File: src/rtl/tia_pkg.sv
// Shared TIA player definitions: size encodings, scanner states, graphics width.
package tia_pkg;

    localparam int TIA_GFX_WIDTH = 8;

    localparam logic [1:0] TIA_SIZE_1X = 2'b00;
    localparam logic [1:0] TIA_SIZE_2X = 2'b01;
    localparam logic [1:0] TIA_SIZE_4X = 2'b10;

    typedef enum logic {
        SCAN_IDLE = 1'b0,
        SCAN_RUN  = 1'b1
    } scan_state_e;

    // Both 2'b10 and 2'b11 stretch by 4, so anything beyond 2X maps to shift 2.
    function automatic logic [1:0] size_shift(input logic [1:0] size);
        case (size)
            TIA_SIZE_1X: size_shift = 2'd0;
            TIA_SIZE_2X: size_shift = 2'd1;
            default:     size_shift = 2'd2;
        endcase
    endfunction

endpackage

File: src/rtl/tia_player_graphics_scanner_if.sv
// Control/data bundle between the position counter / register bus and the player scanner.
interface tia_player_graphics_scanner_if
    import tia_pkg::*;
#(
    parameter int GFX_WIDTH = TIA_GFX_WIDTH
);
    logic                 start_bar;
    logic [1:0]           size;
    logic                 refl;
    logic                 vdel;
    logic [GFX_WIDTH-1:0] d;
    logic                 grp_we;
    logic                 grp_copy;
    logic                 pgfx;
    logic                 scan_active;

    modport master (
        output start_bar, size, refl, vdel, d, grp_we, grp_copy,
        input  pgfx, scan_active
    );

    modport slave (
        input  start_bar, size, refl, vdel, d, grp_we, grp_copy,
        output pgfx, scan_active
    );
endinterface

File: src/rtl/tia_player_graphics_regs.sv
// Player graphics registers: new register, optional vertical-delay old register and source select.
// The old register exists only when TIA_PLAYER_VDEL_EN is defined.
module tia_player_graphics_regs
    import tia_pkg::*;
#(
    parameter int GFX_WIDTH = TIA_GFX_WIDTH
) (
    input  logic                 motck,
    input  logic                 reset_bar,
    input  logic [GFX_WIDTH-1:0] d,
    input  logic                 grp_we,
    input  logic                 grp_copy,
    input  logic                 vdel,
    output logic [GFX_WIDTH-1:0] src
);

    logic [GFX_WIDTH-1:0] grp_new_q, grp_new_d;

    always_comb begin
        grp_new_d = grp_new_q;
        if (grp_we) grp_new_d = d;
    end

    always_ff @(posedge motck or negedge reset_bar) begin
        if (!reset_bar) grp_new_q <= '0;
        else            grp_new_q <= grp_new_d;
    end

`ifdef TIA_PLAYER_VDEL_EN
    logic [GFX_WIDTH-1:0] grp_old_q, grp_old_d;

    // Copy takes the pre-edge new value, so a simultaneous write still moves the old contents.
    always_comb begin
        grp_old_d = grp_old_q;
        if (grp_copy) grp_old_d = grp_new_q;
    end

    always_ff @(posedge motck or negedge reset_bar) begin
        if (!reset_bar) grp_old_q <= '0;
        else            grp_old_q <= grp_old_d;
    end

    assign src = vdel ? grp_old_q : grp_new_q;
`else
    logic unused_vdel_inputs;
    assign unused_vdel_inputs = vdel ^ grp_copy;
    assign src = grp_new_q;
`endif

endmodule

File: src/rtl/tia_player_graphics_scanner.sv
// TIA player graphics scanner: serializes the selected graphics register into one pixel per colour clock.
// Vertical-delay register is built only with TIA_PLAYER_VDEL_EN defined.
module tia_player_graphics_scanner
    import tia_pkg::*;
#(
    parameter int GFX_WIDTH = TIA_GFX_WIDTH
) (
    input  logic                          motck,
    input  logic                          reset_bar,
    tia_player_graphics_scanner_if.slave  bus
);

    localparam int IDX_W = $clog2(GFX_WIDTH);
    localparam int CNT_W = IDX_W + 2;

    logic [GFX_WIDTH-1:0] src;

    scan_state_e          state_q, state_d;
    logic [CNT_W-1:0]     pix_cnt_q, pix_cnt_d;
    logic [1:0]           shift_q, shift_d;
    logic                 start_q, start_d;
    logic                 pgfx_q, pgfx_d;
    logic                 scan_active_q, scan_active_d;
    logic                 start_det;
    logic [1:0]           live_shift;
    logic [CNT_W-1:0]     next_cnt;

    tia_player_graphics_regs #(
        .GFX_WIDTH (GFX_WIDTH)
    ) u_regs (
        .motck     (motck),
        .reset_bar (reset_bar),
        .d         (bus.d),
        .grp_we    (bus.grp_we),
        .grp_copy  (bus.grp_copy),
        .vdel      (bus.vdel),
        .src       (src)
    );

    // Pixel index wraps to the register width if size shrinks mid-scan.
    function automatic logic pick_bit(input logic [GFX_WIDTH-1:0] gfx,
                                      input logic [CNT_W-1:0]     cnt,
                                      input logic [1:0]           shift,
                                      input logic                 reflect);
        logic [CNT_W-1:0] full;
        logic [IDX_W-1:0] idx;
        logic [IDX_W-1:0] ridx;
        full = cnt >> shift;
        idx  = full[IDX_W-1:0];
        ridx = IDX_W'(GFX_WIDTH - 1) - idx;
        return reflect ? gfx[idx] : gfx[ridx];
    endfunction

    function automatic logic [CNT_W-1:0] last_cnt(input logic [1:0] shift);
        return CNT_W'((GFX_WIDTH << shift) - 1);
    endfunction

    assign start_det  = bus.start_bar & ~start_q;
    assign live_shift = size_shift(bus.size);
    assign next_cnt   = pix_cnt_q + CNT_W'(1);

    // Restart takes priority over end-of-scan; pgfx holds the pixel indexed by pix_cnt.
    always_comb begin
        state_d       = state_q;
        pix_cnt_d     = pix_cnt_q;
        shift_d       = shift_q;
        start_d       = bus.start_bar;
        pgfx_d        = 1'b0;
        scan_active_d = 1'b0;

        if (start_det) begin
            state_d       = SCAN_RUN;
            pix_cnt_d     = '0;
            shift_d       = live_shift;
            pgfx_d        = pick_bit(src, '0, live_shift, bus.refl);
            scan_active_d = 1'b1;
        end else if (state_q == SCAN_RUN) begin
            if (pix_cnt_q == last_cnt(shift_q)) begin
                state_d = SCAN_IDLE;
            end else begin
                pix_cnt_d     = next_cnt;
                pgfx_d        = pick_bit(src, next_cnt, live_shift, bus.refl);
                scan_active_d = 1'b1;
            end
        end
    end

    always_ff @(posedge motck or negedge reset_bar) begin
        if (!reset_bar) begin
            state_q       <= SCAN_IDLE;
            pix_cnt_q     <= '0;
            shift_q       <= '0;
            start_q       <= 1'b1;
            pgfx_q        <= 1'b0;
            scan_active_q <= 1'b0;
        end else begin
            state_q       <= state_d;
            pix_cnt_q     <= pix_cnt_d;
            shift_q       <= shift_d;
            start_q       <= start_d;
            pgfx_q        <= pgfx_d;
            scan_active_q <= scan_active_d;
        end
    end

    assign bus.pgfx        = pgfx_q;
    assign bus.scan_active = scan_active_q;

endmodule

File: src/flat_wrapper.sv
// flat-port wrapper written by rule: the top's interface ports become plain ports
module tia_player_graphics_scanner_flat import tia_pkg::*;
#(
    parameter int GFX_WIDTH = TIA_GFX_WIDTH
)
  (motck, reset_bar, bus_start_bar, bus_size, bus_refl, bus_vdel, bus_d, bus_grp_we, bus_grp_copy, bus_pgfx, bus_scan_active);
  tia_player_graphics_scanner_if #(.GFX_WIDTH(GFX_WIDTH)) bus_i ();
  input  logic motck;
  input  logic reset_bar;
  input wire logic [$bits(bus_i.start_bar)-1:0] bus_start_bar;
  input wire logic [$bits(bus_i.size)-1:0] bus_size;
  input wire logic [$bits(bus_i.refl)-1:0] bus_refl;
  input wire logic [$bits(bus_i.vdel)-1:0] bus_vdel;
  input wire logic [$bits(bus_i.d)-1:0] bus_d;
  input wire logic [$bits(bus_i.grp_we)-1:0] bus_grp_we;
  input wire logic [$bits(bus_i.grp_copy)-1:0] bus_grp_copy;
  output wire logic [$bits(bus_i.pgfx)-1:0] bus_pgfx;
  output wire logic [$bits(bus_i.scan_active)-1:0] bus_scan_active;
  assign bus_i.start_bar = bus_start_bar;
  assign bus_i.size = bus_size;
  assign bus_i.refl = bus_refl;
  assign bus_i.vdel = bus_vdel;
  assign bus_i.d = bus_d;
  assign bus_i.grp_we = bus_grp_we;
  assign bus_i.grp_copy = bus_grp_copy;
  assign bus_pgfx = bus_i.pgfx;
  assign bus_scan_active = bus_i.scan_active;
  tia_player_graphics_scanner #(.GFX_WIDTH(GFX_WIDTH)) u_core (.motck(motck), .reset_bar(reset_bar), .bus(bus_i));
endmodule
File: config.mk
export PLATFORM = asap7
export DESIGN_NAME = tia_player_graphics_scanner_flat
export DESIGN_NICKNAME = d
export VERILOG_FILES = /design/src/rtl/tia_pkg.sv /design/src/rtl/tia_player_graphics_scanner_if.sv /design/src/rtl/tia_player_graphics_regs.sv /design/src/rtl/tia_player_graphics_scanner.sv /design/src/flat_wrapper.sv
export SDC_FILE = /design/constraint.sdc
export NUM_CORES = 1
export LEC_CHECK = 0
export BUFFER_PORTS_ARGS = -buffer_cell BUFx2_ASAP7_75t_R
export CORE_MARGIN = 1
export CORE_UTILIZATION = 30
export CORNER = BC
export CTS_BUF_LIST = BUFx4_ASAP7_75t_R BUFx8_ASAP7_75t_R BUFx16f_ASAP7_75t_R
export CTS_CLUSTER_DIAMETER = 5
export CTS_CLUSTER_SIZE = 10
export DETAILED_ROUTE_END_ITERATION = 16
export MAX_ROUTING_LAYER = M5
export PLACE_DENSITY = 0.52
export SLEW_MARGIN = 20
export SYNTH_ARGS = -nofsm -noshare
export SYNTH_HDL_FRONTEND = slang
export SYNTH_SLANG_ARGS = --single-unit
File: constraint.sdc
# times in ps, capacitances in fF
create_clock -name motck -period 295 [get_ports motck]
set_clock_uncertainty 10 [all_clocks]
set_input_delay 14.75 -clock motck [delete_from_list [all_inputs] [get_ports motck]]
set_output_delay 14.75 -clock motck [all_outputs]
set_load 1 [all_outputs]
==> reports/results.ini, run 1 <==
[yosys]
ys_seq_elements=18
synthArstFlopShare_pct=100
yosysUniqueCellTypes=29
netlist_instances=134
yosysSeqAreaShare_pct=37.0
syn_area_per_cell_um2=0.138
yosysWarnings=1
syn_area_um2=18.4
synth_ff_type=DFFASRHQNx1

[cts]
cts_root_buffer=BUFx4
cts_num_sinks=18
h-tree-depth=1
cts-buffers-inserted=3
cts_tree=done
max-clock-path-buffers=2
clk_latency_ps=38
clk_pin_slew_ps=16
cts_resized=0

[worst_setup_path]
cp.required_ps=310
critPathMaxFanout=9
worst_setup_path_end_kind=flip-flop
critPathKind=flip-flop to flip-flop
start_kind=flip-flop
cp_data_arrival_time_ps=277

[sta]
slew_headroom_pct=78.7
fin_crit_sh_pct=88.7
whs_ps=1.01
min_period_ps=262
setup_viol=0
final-hold-violation-count=0
worstMarginPinSlew_ps=68.3
setup_ws_ps=33.3
drv_slew=0
fmax_mhz=3820
tns_ps=0
rsz0062_at_grt=false

[placed_design]
dpl-instance-area_um2=21.2
io_buffers=16
dp.cells=217
place_hpwl_um=255
pre_cts_ws_ps=36.1
routabilityCongestion=0.575

[flow_run]
maxCapViolations=0

[floorplanning]
die_w_um=9.84
dieArea_um2=96.8
fp-row-count=28
core_area_um2=58.8
fp.dieH_um=9.84
io_pins=19
initial_core_util_pct=31.4

[drt]
dr_wl_m4_um=15
drc_errors=0
drtIter0Drc=14
dr.pass1.iters=2
route.detailed.wl_per_inst_um=1.35
drt-total-wl_um=339
route.m3.wl_um=170
route.layer.m2.wl_um=138
num_vias=1367
highest_layer=M5
viasPerCell=5.42
ant_nets=0

[global_route]
grt_pass1_wl_um=566
grt_pass1_vias=1357
grt.total_usage_pct=5.75
grt_max_degree=19
grt_overflow=0

[run_status]
outcome=finished clean

[final_layout]
fin_util_pct=40.5
final_cell_mix=BUFx2, AO21x1, DFFASRHQNx1, TIEHIx1
area_growth_pct=29.1
finalInstanceArea_um2=23.8
num-nets-final=215
drive_above_1_share_pct=43.9
fin_cells=252
mostFrequentLayoutCell=BUFx2
antenna_cells=0

[power]
power_uw=426
leakage_nw=11.7
p_per_area_nw_per_um2=17900
vdd_drop_max_v=0.00255

[worst_hold_path]
hp-class=primary input to flip-flop

==> sequential cells by signal, summed over array words and instances, names as in the netlist <==
name	count
u_core.state_q	1
u_core.shift_q	2
u_core.start_q	1
u_core.pix_cnt_q	5
u_core.u_regs.src	8
u_core.bus.pgfx	1
==> Yosys cell counts, types with 2 or more instances <==
cell	n	area, µm²
BUFx6f	3	0.437
AOI21x1	3	0.350
OR3x1	6	0.525
DFFASRHQNx1	18	6.82
AO31x2	2	0.467
OR4x1	2	0.204
AND2x2	15	1.31
OA21x2	2	0.204
OR2x2	4	0.350
NAND2x1	9	0.787
NAND3x1	2	0.321
OAI21x1	5	0.583
AO21x1	18	1.57
OA211x2	4	0.467
NOR2x1	15	1.31
XOR2x2	2	0.321
BUFx2	4	0.292
INVx1	8	0.350
AOI211x1	2	0.350
==> worst max-delay path, cell delays in order, from the launching register on <==
cell and delay (ps):
DFFASRHQNx1 65, AOI211x1 23, AO21x1 22, AO221x1 37, AND2x2 22, OA33x2 28, NAND3x1 13, AO221x2 26
==> cells by family (layout without fill, tap and decap cells) <==
family | Yosys count | count (layout) | synth area share (%)
compound gates | 41 | 41 | 25.8
xor+xnor | 3 | 3 | 2.61
buf+inv | 17 | 62 | 7.75
flops | 18 | 18 | 37.0
other cells | 1 | 18 | 0.237
simple gates | 54 | 54 | 26.6
==> power by group <==
group / internal, mW / switching, mW / total, mW
registers: 0.103 / 0.0302 / 0.133
logic: 0.131 / 0.108 / 0.239
clock network: 0.0246 / 0.0289 / 0.0534
==> metal layers <==
layer | vias to the layer above | track usage, %
M4 | 17 | 0.999
M6 | 0 | -
M3 | 51 | 9.13
M7 | - | -
M2 | 736 | 9.46
M1 | 563 | -
M5 | 0 | 1.86
==> cell type report <==
cell class / count / area (µm²)
Inverter: 8 / 0.350
Sequential cell: 18 / 6.82
Multi-Input combinational cell: 98 / 10.1
Fill cell: 308 / 35.0
Tie cell: 18 / 0.787
Timing Repair Buffer: 51 / 3.76
Clock buffer: 3 / 0.306
Tap cell: 56 / 1.63
==> path summary, 6_finish.rpt <==
check	from	to	slack [ps]	cells past startpoint
max reg2reg	u_core.pix_cnt_q[2]	u_core.bus.pgfx	33	7
max in group asynchronous	reset_bar	u_core.start_q	237	4
min	bus_start_bar	u_core.start_q	1	4
min reg2reg	u_core.shift_q[0]	u_core.shift_q[0]	33	1
min in group asynchronous	reset_bar	u_core.pix_cnt_q[3]	7	4
max	u_core.pix_cnt_q[2]	u_core.bus.pgfx	33	7
==> what timing repair did <==
item | in CTS | in global routing
setup buffers | 0 | 0
endpoints found under the hold margin | 30 | 0
hold buffers | 32 | 0
Power figures use the tool's default switching activity.
==> run 2, diff against run 1 <==
==> constraint.sdc (replaced) <==
# times in ps, capacitances in fF
create_clock -name motck -period 295 [get_ports motck]
set_clock_uncertainty 10 [all_clocks]
set_input_delay 44.25 -clock motck [delete_from_list [all_inputs] [get_ports motck]]
set_output_delay 44.25 -clock motck [all_outputs]
set_load 1 [all_outputs]
==> run 2 against run 1 <==
  * Setup slack got worse by 2.4 ps
  * Core utilization down 4.0 points
  * Global-route usage decreased by 0.18 points
  * Sequential cell count stayed put
  * Design area shrank 9.9%
  * Worst hold slack better by 1.4 ps
  * First-iteration DRC count grew to 3.0 times the previous value
  * Largest cell class unchanged
  * Largest power group unchanged
  * Highest routed layer unchanged
==> reports/results.ini, run 2 (same netlist as run 1, synthesis figures left out) <==
[run_status]
outcome=finished clean

[cts]
h-tree-depth=1  ; unchanged
clk_pin_slew_ps=16  ; about the same
cts_tree=done
cts-buffers-inserted=3  ; unchanged
cts_resized=0  ; unchanged
cts_root_buffer=BUFx4
max-clock-path-buffers=2  ; unchanged
clk_latency_ps=39  ; about the same
cts_num_sinks=18  ; unchanged

[power]
p_per_area_nw_per_um2=19200  ; +7.4%
vdd_drop_max_v=0.00316  ; +24%
power_uw=412  ; -3.2%
leakage_nw=10.3  ; -12%

[drt]
drc_errors=0  ; unchanged
viasPerCell=5.82  ; +7.3%
num_vias=1280  ; -6.4%
drtIter0Drc=42  ; +28
drt-total-wl_um=328  ; -3.2%
route.detailed.wl_per_inst_um=1.49  ; +11%
dr.pass1.iters=4  ; +2
ant_nets=0  ; unchanged

[global_route]
grt_max_degree=19  ; unchanged
grt_pass1_vias=1276  ; -6.0%
grt_pass1_wl_um=542  ; -4.2%
grt.total_usage_pct=5.57  ; -0.18 points
grt_overflow=0  ; unchanged

[worst_setup_path]
start_kind=flip-flop
cp_cell_sequence=OR3x1 -> OAI21x1 -> AOI221x1 -> AND2x2 -> OA33x2 -> NAND3x1 -> AO221x2
timing.rr.start=u_core.pix_cnt_q[2]
critPathKind=flip-flop to flip-flop
path_delay_family=compound AO/OA/AOI/OAI gates
rr_worst_depth=7  ; unchanged
slowest_stage=DFFASRHQNx1
reg2reg_slack_ps=31  ; -2 ps
r2r_end=u_core.bus.pgfx
critPathBufInv=0  ; unchanged
crit_start=u_core.pix_cnt_q[2]
worst_setup_path_end_kind=flip-flop
cp.required_ps=310  ; about the same
cp.depth=7  ; unchanged
cp_data_arrival_time_ps=279  ; +2 ps
max_stage_delay_ps=66  ; about the same
critPathMaxFanout=9  ; unchanged
cp-endpoint=u_core.bus.pgfx

[floorplanning]
core_area_um2=58.8  ; unchanged
die_w_um=9.84  ; unchanged
initial_core_util_pct=31.4  ; unchanged
io_pins=19  ; unchanged
fp-row-count=28  ; unchanged
dieArea_um2=96.8  ; unchanged
fp.dieH_um=9.84  ; unchanged

[sta]
min_period_ps=264  ; +2.38 ps
setup_ws_ps=30.9  ; -2.38 ps
fmax_mhz=3790  ; -0.90%
final-hold-violation-count=0  ; unchanged
slew_headroom_pct=77.1  ; -1.6 points
setup_viol=0  ; unchanged
worstMarginPinSlew_ps=73.4  ; +5.10 ps
rsz0062_at_grt=false
fin_crit_sh_pct=89.5  ; +0.81 points
tns_ps=0  ; unchanged
drv_slew=0  ; unchanged

[final_layout]
num-nets-final=183  ; -15%
area_growth_pct=16.4
final_cell_mix=AO21x1, DFFASRHQNx1, TIEHIx1
drive_above_1_share_pct=32.9  ; -11 points
largest_reg_flops=8  ; unchanged
antenna_cells=0  ; unchanged

[flow_run]
maxCapViolations=0  ; unchanged

[placed_design]
io_buffers=16  ; unchanged
pre_cts_ws_ps=28.2  ; -7.91 ps
routabilityCongestion=0.569  ; -1.1%
place_hpwl_um=255  ; about the same

[worst_hold_path]
hp-class=primary input to asynchronous set/reset pin

-- run 2: worst reg2reg max path, stage by stage, from the launching register on --
cell	delay, ps
DFFASRHQNx1	66
OR3x1	33
OAI21x1	13
AOI221x1	34
AND2x2	29
OA33x2	30
NAND3x1	13
AO221x2	25
-- run 2: how the worst min path moves through the flow --
| stage | start | to | slack (ps) | cells after the start |
|---|---|---|---|---|
| 2_1_floorplan | reset_bar | u_core.start_q | 8 | 0 |
| 3_3_place_gp | u_core.shift_q[0] | u_core.shift_q[0] | 32 | 1 |
| 3_5_place_dp | u_core.shift_q[0] | u_core.shift_q[0] | 33 | 1 |
| 4_1_cts | reset_bar | u_core.shift_q[0] | 3 | 1 |
| 5_1_grt | reset_bar | u_core.shift_q[0] | 2 | 1 |
| 6_report | reset_bar | u_core.shift_q[0] | 2 | 1 |
-- run 2: per-layer routing --
| metal | track usage, % | up-vias | wire length (µm) |
|---|---|---|---|
| M7 | - | - | 0 |
| M6 | - | 0 | 0 |
| M5 | 1.99 | 0 | 15 |
| M4 | 0.791 | 13 | 11 |
| M3 | 8.17 | 45 | 159 |
| M2 | 9.96 | 723 | 140 |
| M1 | - | 499 | - |
-- run 2: where the power goes --
group	switching, mW	internal [mW]	leakage [nW]
combinational	0.101	0.121	7.96
clock	0.0284	0.0245	0.228
sequential	0.0342	0.103	2.07
total	0.164	0.248	10.3
-- run 2: repair_timing --
item	in CTS	in global routing
hold endpoints to repair	1	0
setup buffers	0	0
hold buffers	1	0
-- run 2: area by class of cell --
class / instances / area, µm²
inverters: 8 / 0.350
fillers: 311 / 37.3
well taps: 56 / 1.63
multi-input cells: 98 / 10.1
repair buffers: 19 / 1.41
tie cells: 18 / 0.787
clock buffers: 3 / 0.306
flip-flops and latches: 18 / 6.82
-- run 2: metrics by stage --
stage | hold WS [ps] | instance area (µm²) | cells | utilization, %
finish | 2.44 | 21.5 | 220 | 36.5
global route | 2.30 | 21.5 | 220 | 36.5
CTS | 2.79 | 21.5 | 220 | 36.5
detailed placement | 33.0 | 21.1 | 216 | 35.9
global placement | 31.6 | 21.1 | 216 | 35.9
floorplan | 8.46 | 19.2 | 151 | -
==> run 3, diff against run 2 <==
--- a/config.mk
+++ b/config.mk
@@ -7,14 +7,14 @@
 export LEC_CHECK = 0
 export BUFFER_PORTS_ARGS = -buffer_cell BUFx2_ASAP7_75t_R
 export CORE_MARGIN = 1
-export CORE_UTILIZATION = 30
+export CORE_UTILIZATION = 57
 export CORNER = BC
 export CTS_BUF_LIST = BUFx4_ASAP7_75t_R BUFx8_ASAP7_75t_R BUFx16f_ASAP7_75t_R
 export CTS_CLUSTER_DIAMETER = 5
 export CTS_CLUSTER_SIZE = 10
 export DETAILED_ROUTE_END_ITERATION = 16
 export MAX_ROUTING_LAYER = M5
-export PLACE_DENSITY = 0.52
+export PLACE_DENSITY = 0.83
 export SLEW_MARGIN = 20
 export SYNTH_ARGS = -nofsm -noshare
 export SYNTH_HDL_FRONTEND = slang
==> run 3 against run 2 <==
  * Sequential cell count unchanged
  * Design area fell by 1.8%
  * Global-route usage increased by 3.3 points
  * First-iteration DRC count down 71%
  * Die area is 39% lower
==> reports/results.ini, run 3 (same netlist as run 1, synthesis figures left out) <==
[drt]
viasPerCell=6.13  ; +5.3%
drt-total-wl_um=294  ; -10%
num_vias=1250  ; -2.3%
drc_errors=0  ; unchanged
ant_nets=0  ; unchanged
dr.pass1.iters=2  ; -2
route.detailed.wl_per_inst_um=1.44  ; -3.3%
drtIter0Drc=12  ; -71%

[floorplanning]
io_pins=19  ; unchanged
fp.dieH_um=7.69  ; -22%
dieArea_um2=59.1  ; -39%
die_w_um=7.69  ; -22%
core_area_um2=30.3  ; -48%
initial_core_util_pct=60.8  ; +29 points
fp-row-count=20  ; -29%

[sta]
fin_crit_sh_pct=89.8  ; +0.28 points
drv_slew=0  ; unchanged
final-hold-violation-count=0  ; unchanged
setup_viol=0  ; unchanged
worstMarginPinSlew_ps=73.4  ; +0.0611 ps
fmax_mhz=3780  ; -0.31%
tns_ps=0  ; unchanged
slew_headroom_pct=77.1  ; about the same
rsz0062_at_grt=false
min_period_ps=265  ; +0.814 ps

[cts]
max-clock-path-buffers=2  ; unchanged
clk_pin_slew_ps=16  ; about the same
clk_latency_ps=38  ; about the same
cts_root_buffer=BUFx4
cts_tree=done
cts_num_sinks=18  ; unchanged
h-tree-depth=1  ; unchanged
hold_buffers=1  ; unchanged
cts_setup_buffers=0  ; unchanged
cts-buffers-inserted=3  ; unchanged
cts_resized=0  ; unchanged

[global_route]
grt.total_usage_pct=8.83  ; +3.3 points
grt_overflow=0  ; unchanged
grt_pass1_vias=1212  ; -5.0%
grt_pass1_wl_um=521  ; -3.9%
grt_max_degree=19  ; unchanged

[worst_setup_path]
reg2reg_slack_ps=30  ; about the same
cp_data_arrival_time_ps=280  ; about the same
rr_worst_depth=7  ; unchanged
critPathMaxFanout=9  ; unchanged
cp-endpoint=u_core.bus.pgfx
crit_start=u_core.pix_cnt_q[0]
start_kind=flip-flop
cp.required_ps=310  ; about the same
worst_setup_path_end_kind=flip-flop
r2r_end=u_core.bus.pgfx
timing.rr.start=u_core.pix_cnt_q[0]
critPathKind=flip-flop to flip-flop

[power]
leakage_nw=10.3  ; +0.79%
p_per_area_nw_per_um2=20100  ; +4.5%
vdd_drop_max_v=0.00980  ; +210%

[placed_design]
place_hpwl_um=235  ; -7.9%
routabilityCongestion=0.517  ; -9.1%
dp.cells=199  ; -7.9%
io_buffers=16  ; unchanged

[flow_run]
maxCapViolations=0  ; unchanged

[final_layout]
fin_cells=204  ; -7.3%
regArea_um2=6.82  ; unchanged
drive_above_1_share_pct=32.9  ; unchanged
final_cell_mix=AO21x1, DFFASRHQNx1, TIEHIx1
area_growth_pct=14.3
fill_cells=157  ; -50%
antenna_cells=0  ; unchanged
multi_input_area_um2=10.1  ; unchanged
num-nets-final=182  ; -0.55%
largest_reg_flops=8  ; unchanged

[worst_hold_path]
hp-class=primary input to asynchronous set/reset pin

[run_status]
outcome=finished clean

run 3: changes by cell type in the layout (fill, tap and decap cells not counted):
cell   delta
BUFx3     -1
BUFx8     +1
run 3: report_power, final:
part	total [mW]	internal, mW	switching [mW]	leakage, nW
clock	0.0689	0.0396	0.0293	0.381
sequential	0.139	0.103	0.0364	2.07
combinational	0.215	0.118	0.0969	7.88
total	0.423	0.260	0.163	10.3
run 3: how the worst min path moves through the flow:
stage	from	to	slack [ps]
floorplan	reset_bar	u_core.start_q	8
global placement	u_core.shift_q[0]	u_core.shift_q[0]	32
detailed placement	u_core.shift_q[0]	u_core.shift_q[0]	32
CTS	reset_bar	u_core.shift_q[0]	2
global route	reset_bar	u_core.shift_q[0]	2
finish	reset_bar	u_core.shift_q[1]	2
run 3: area by class of cell:
cell class	count	share of cell area (%)
multi-input cells	98	48.1
flip-flops and latches	18	32.4
repair buffers	18	6.29
well taps	40	5.53
tie cells	18	3.73
clock buffers	4	2.28
inverters	8	1.66
run 3: metal layers:
metal | wire length (µm) | vias to the layer above | global-route usage, %
M1 | - | 498 | -
M2 | 117 | 664 | 15.9
M3 | 140 | 71 | 13.0
M4 | 23 | 17 | 1.70
M5 | 13 | 0 | 2.60
M6 | 0 | 0 | -
M7 | 0 | - | -
run 3: worst max-delay path, cell delays in order (launching register included):
cell and delay [ps]:
DFFASRHQNx1 66, OR3x1 33, OAI21x1 12, AOI221x1 33, AND2x2 27, OA33x2 30, NAND3x1 13, AO221x2 25
run 3: stage by stage:
step / instance area (µm²) / utilization [%] / hold slack, ps / power [mW] / setup slack [ps]
2_1_floorplan: 19.2 / - / 8.46 / 0.358 / 45.6
3_3_place_gp: 20.5 / 67.7 / 31.8 / 0.350 / 32.0
3_5_place_dp: 20.5 / 67.7 / 32.4 / 0.356 / 28.4
4_1_cts: 21.1 / 69.5 / 2.28 / 0.424 / 30.4
5_1_grt: 21.1 / 69.5 / 2.07 / 0.439 / 22.9
6_report: 21.1 / 69.5 / 1.60 / 0.423 / 30.1
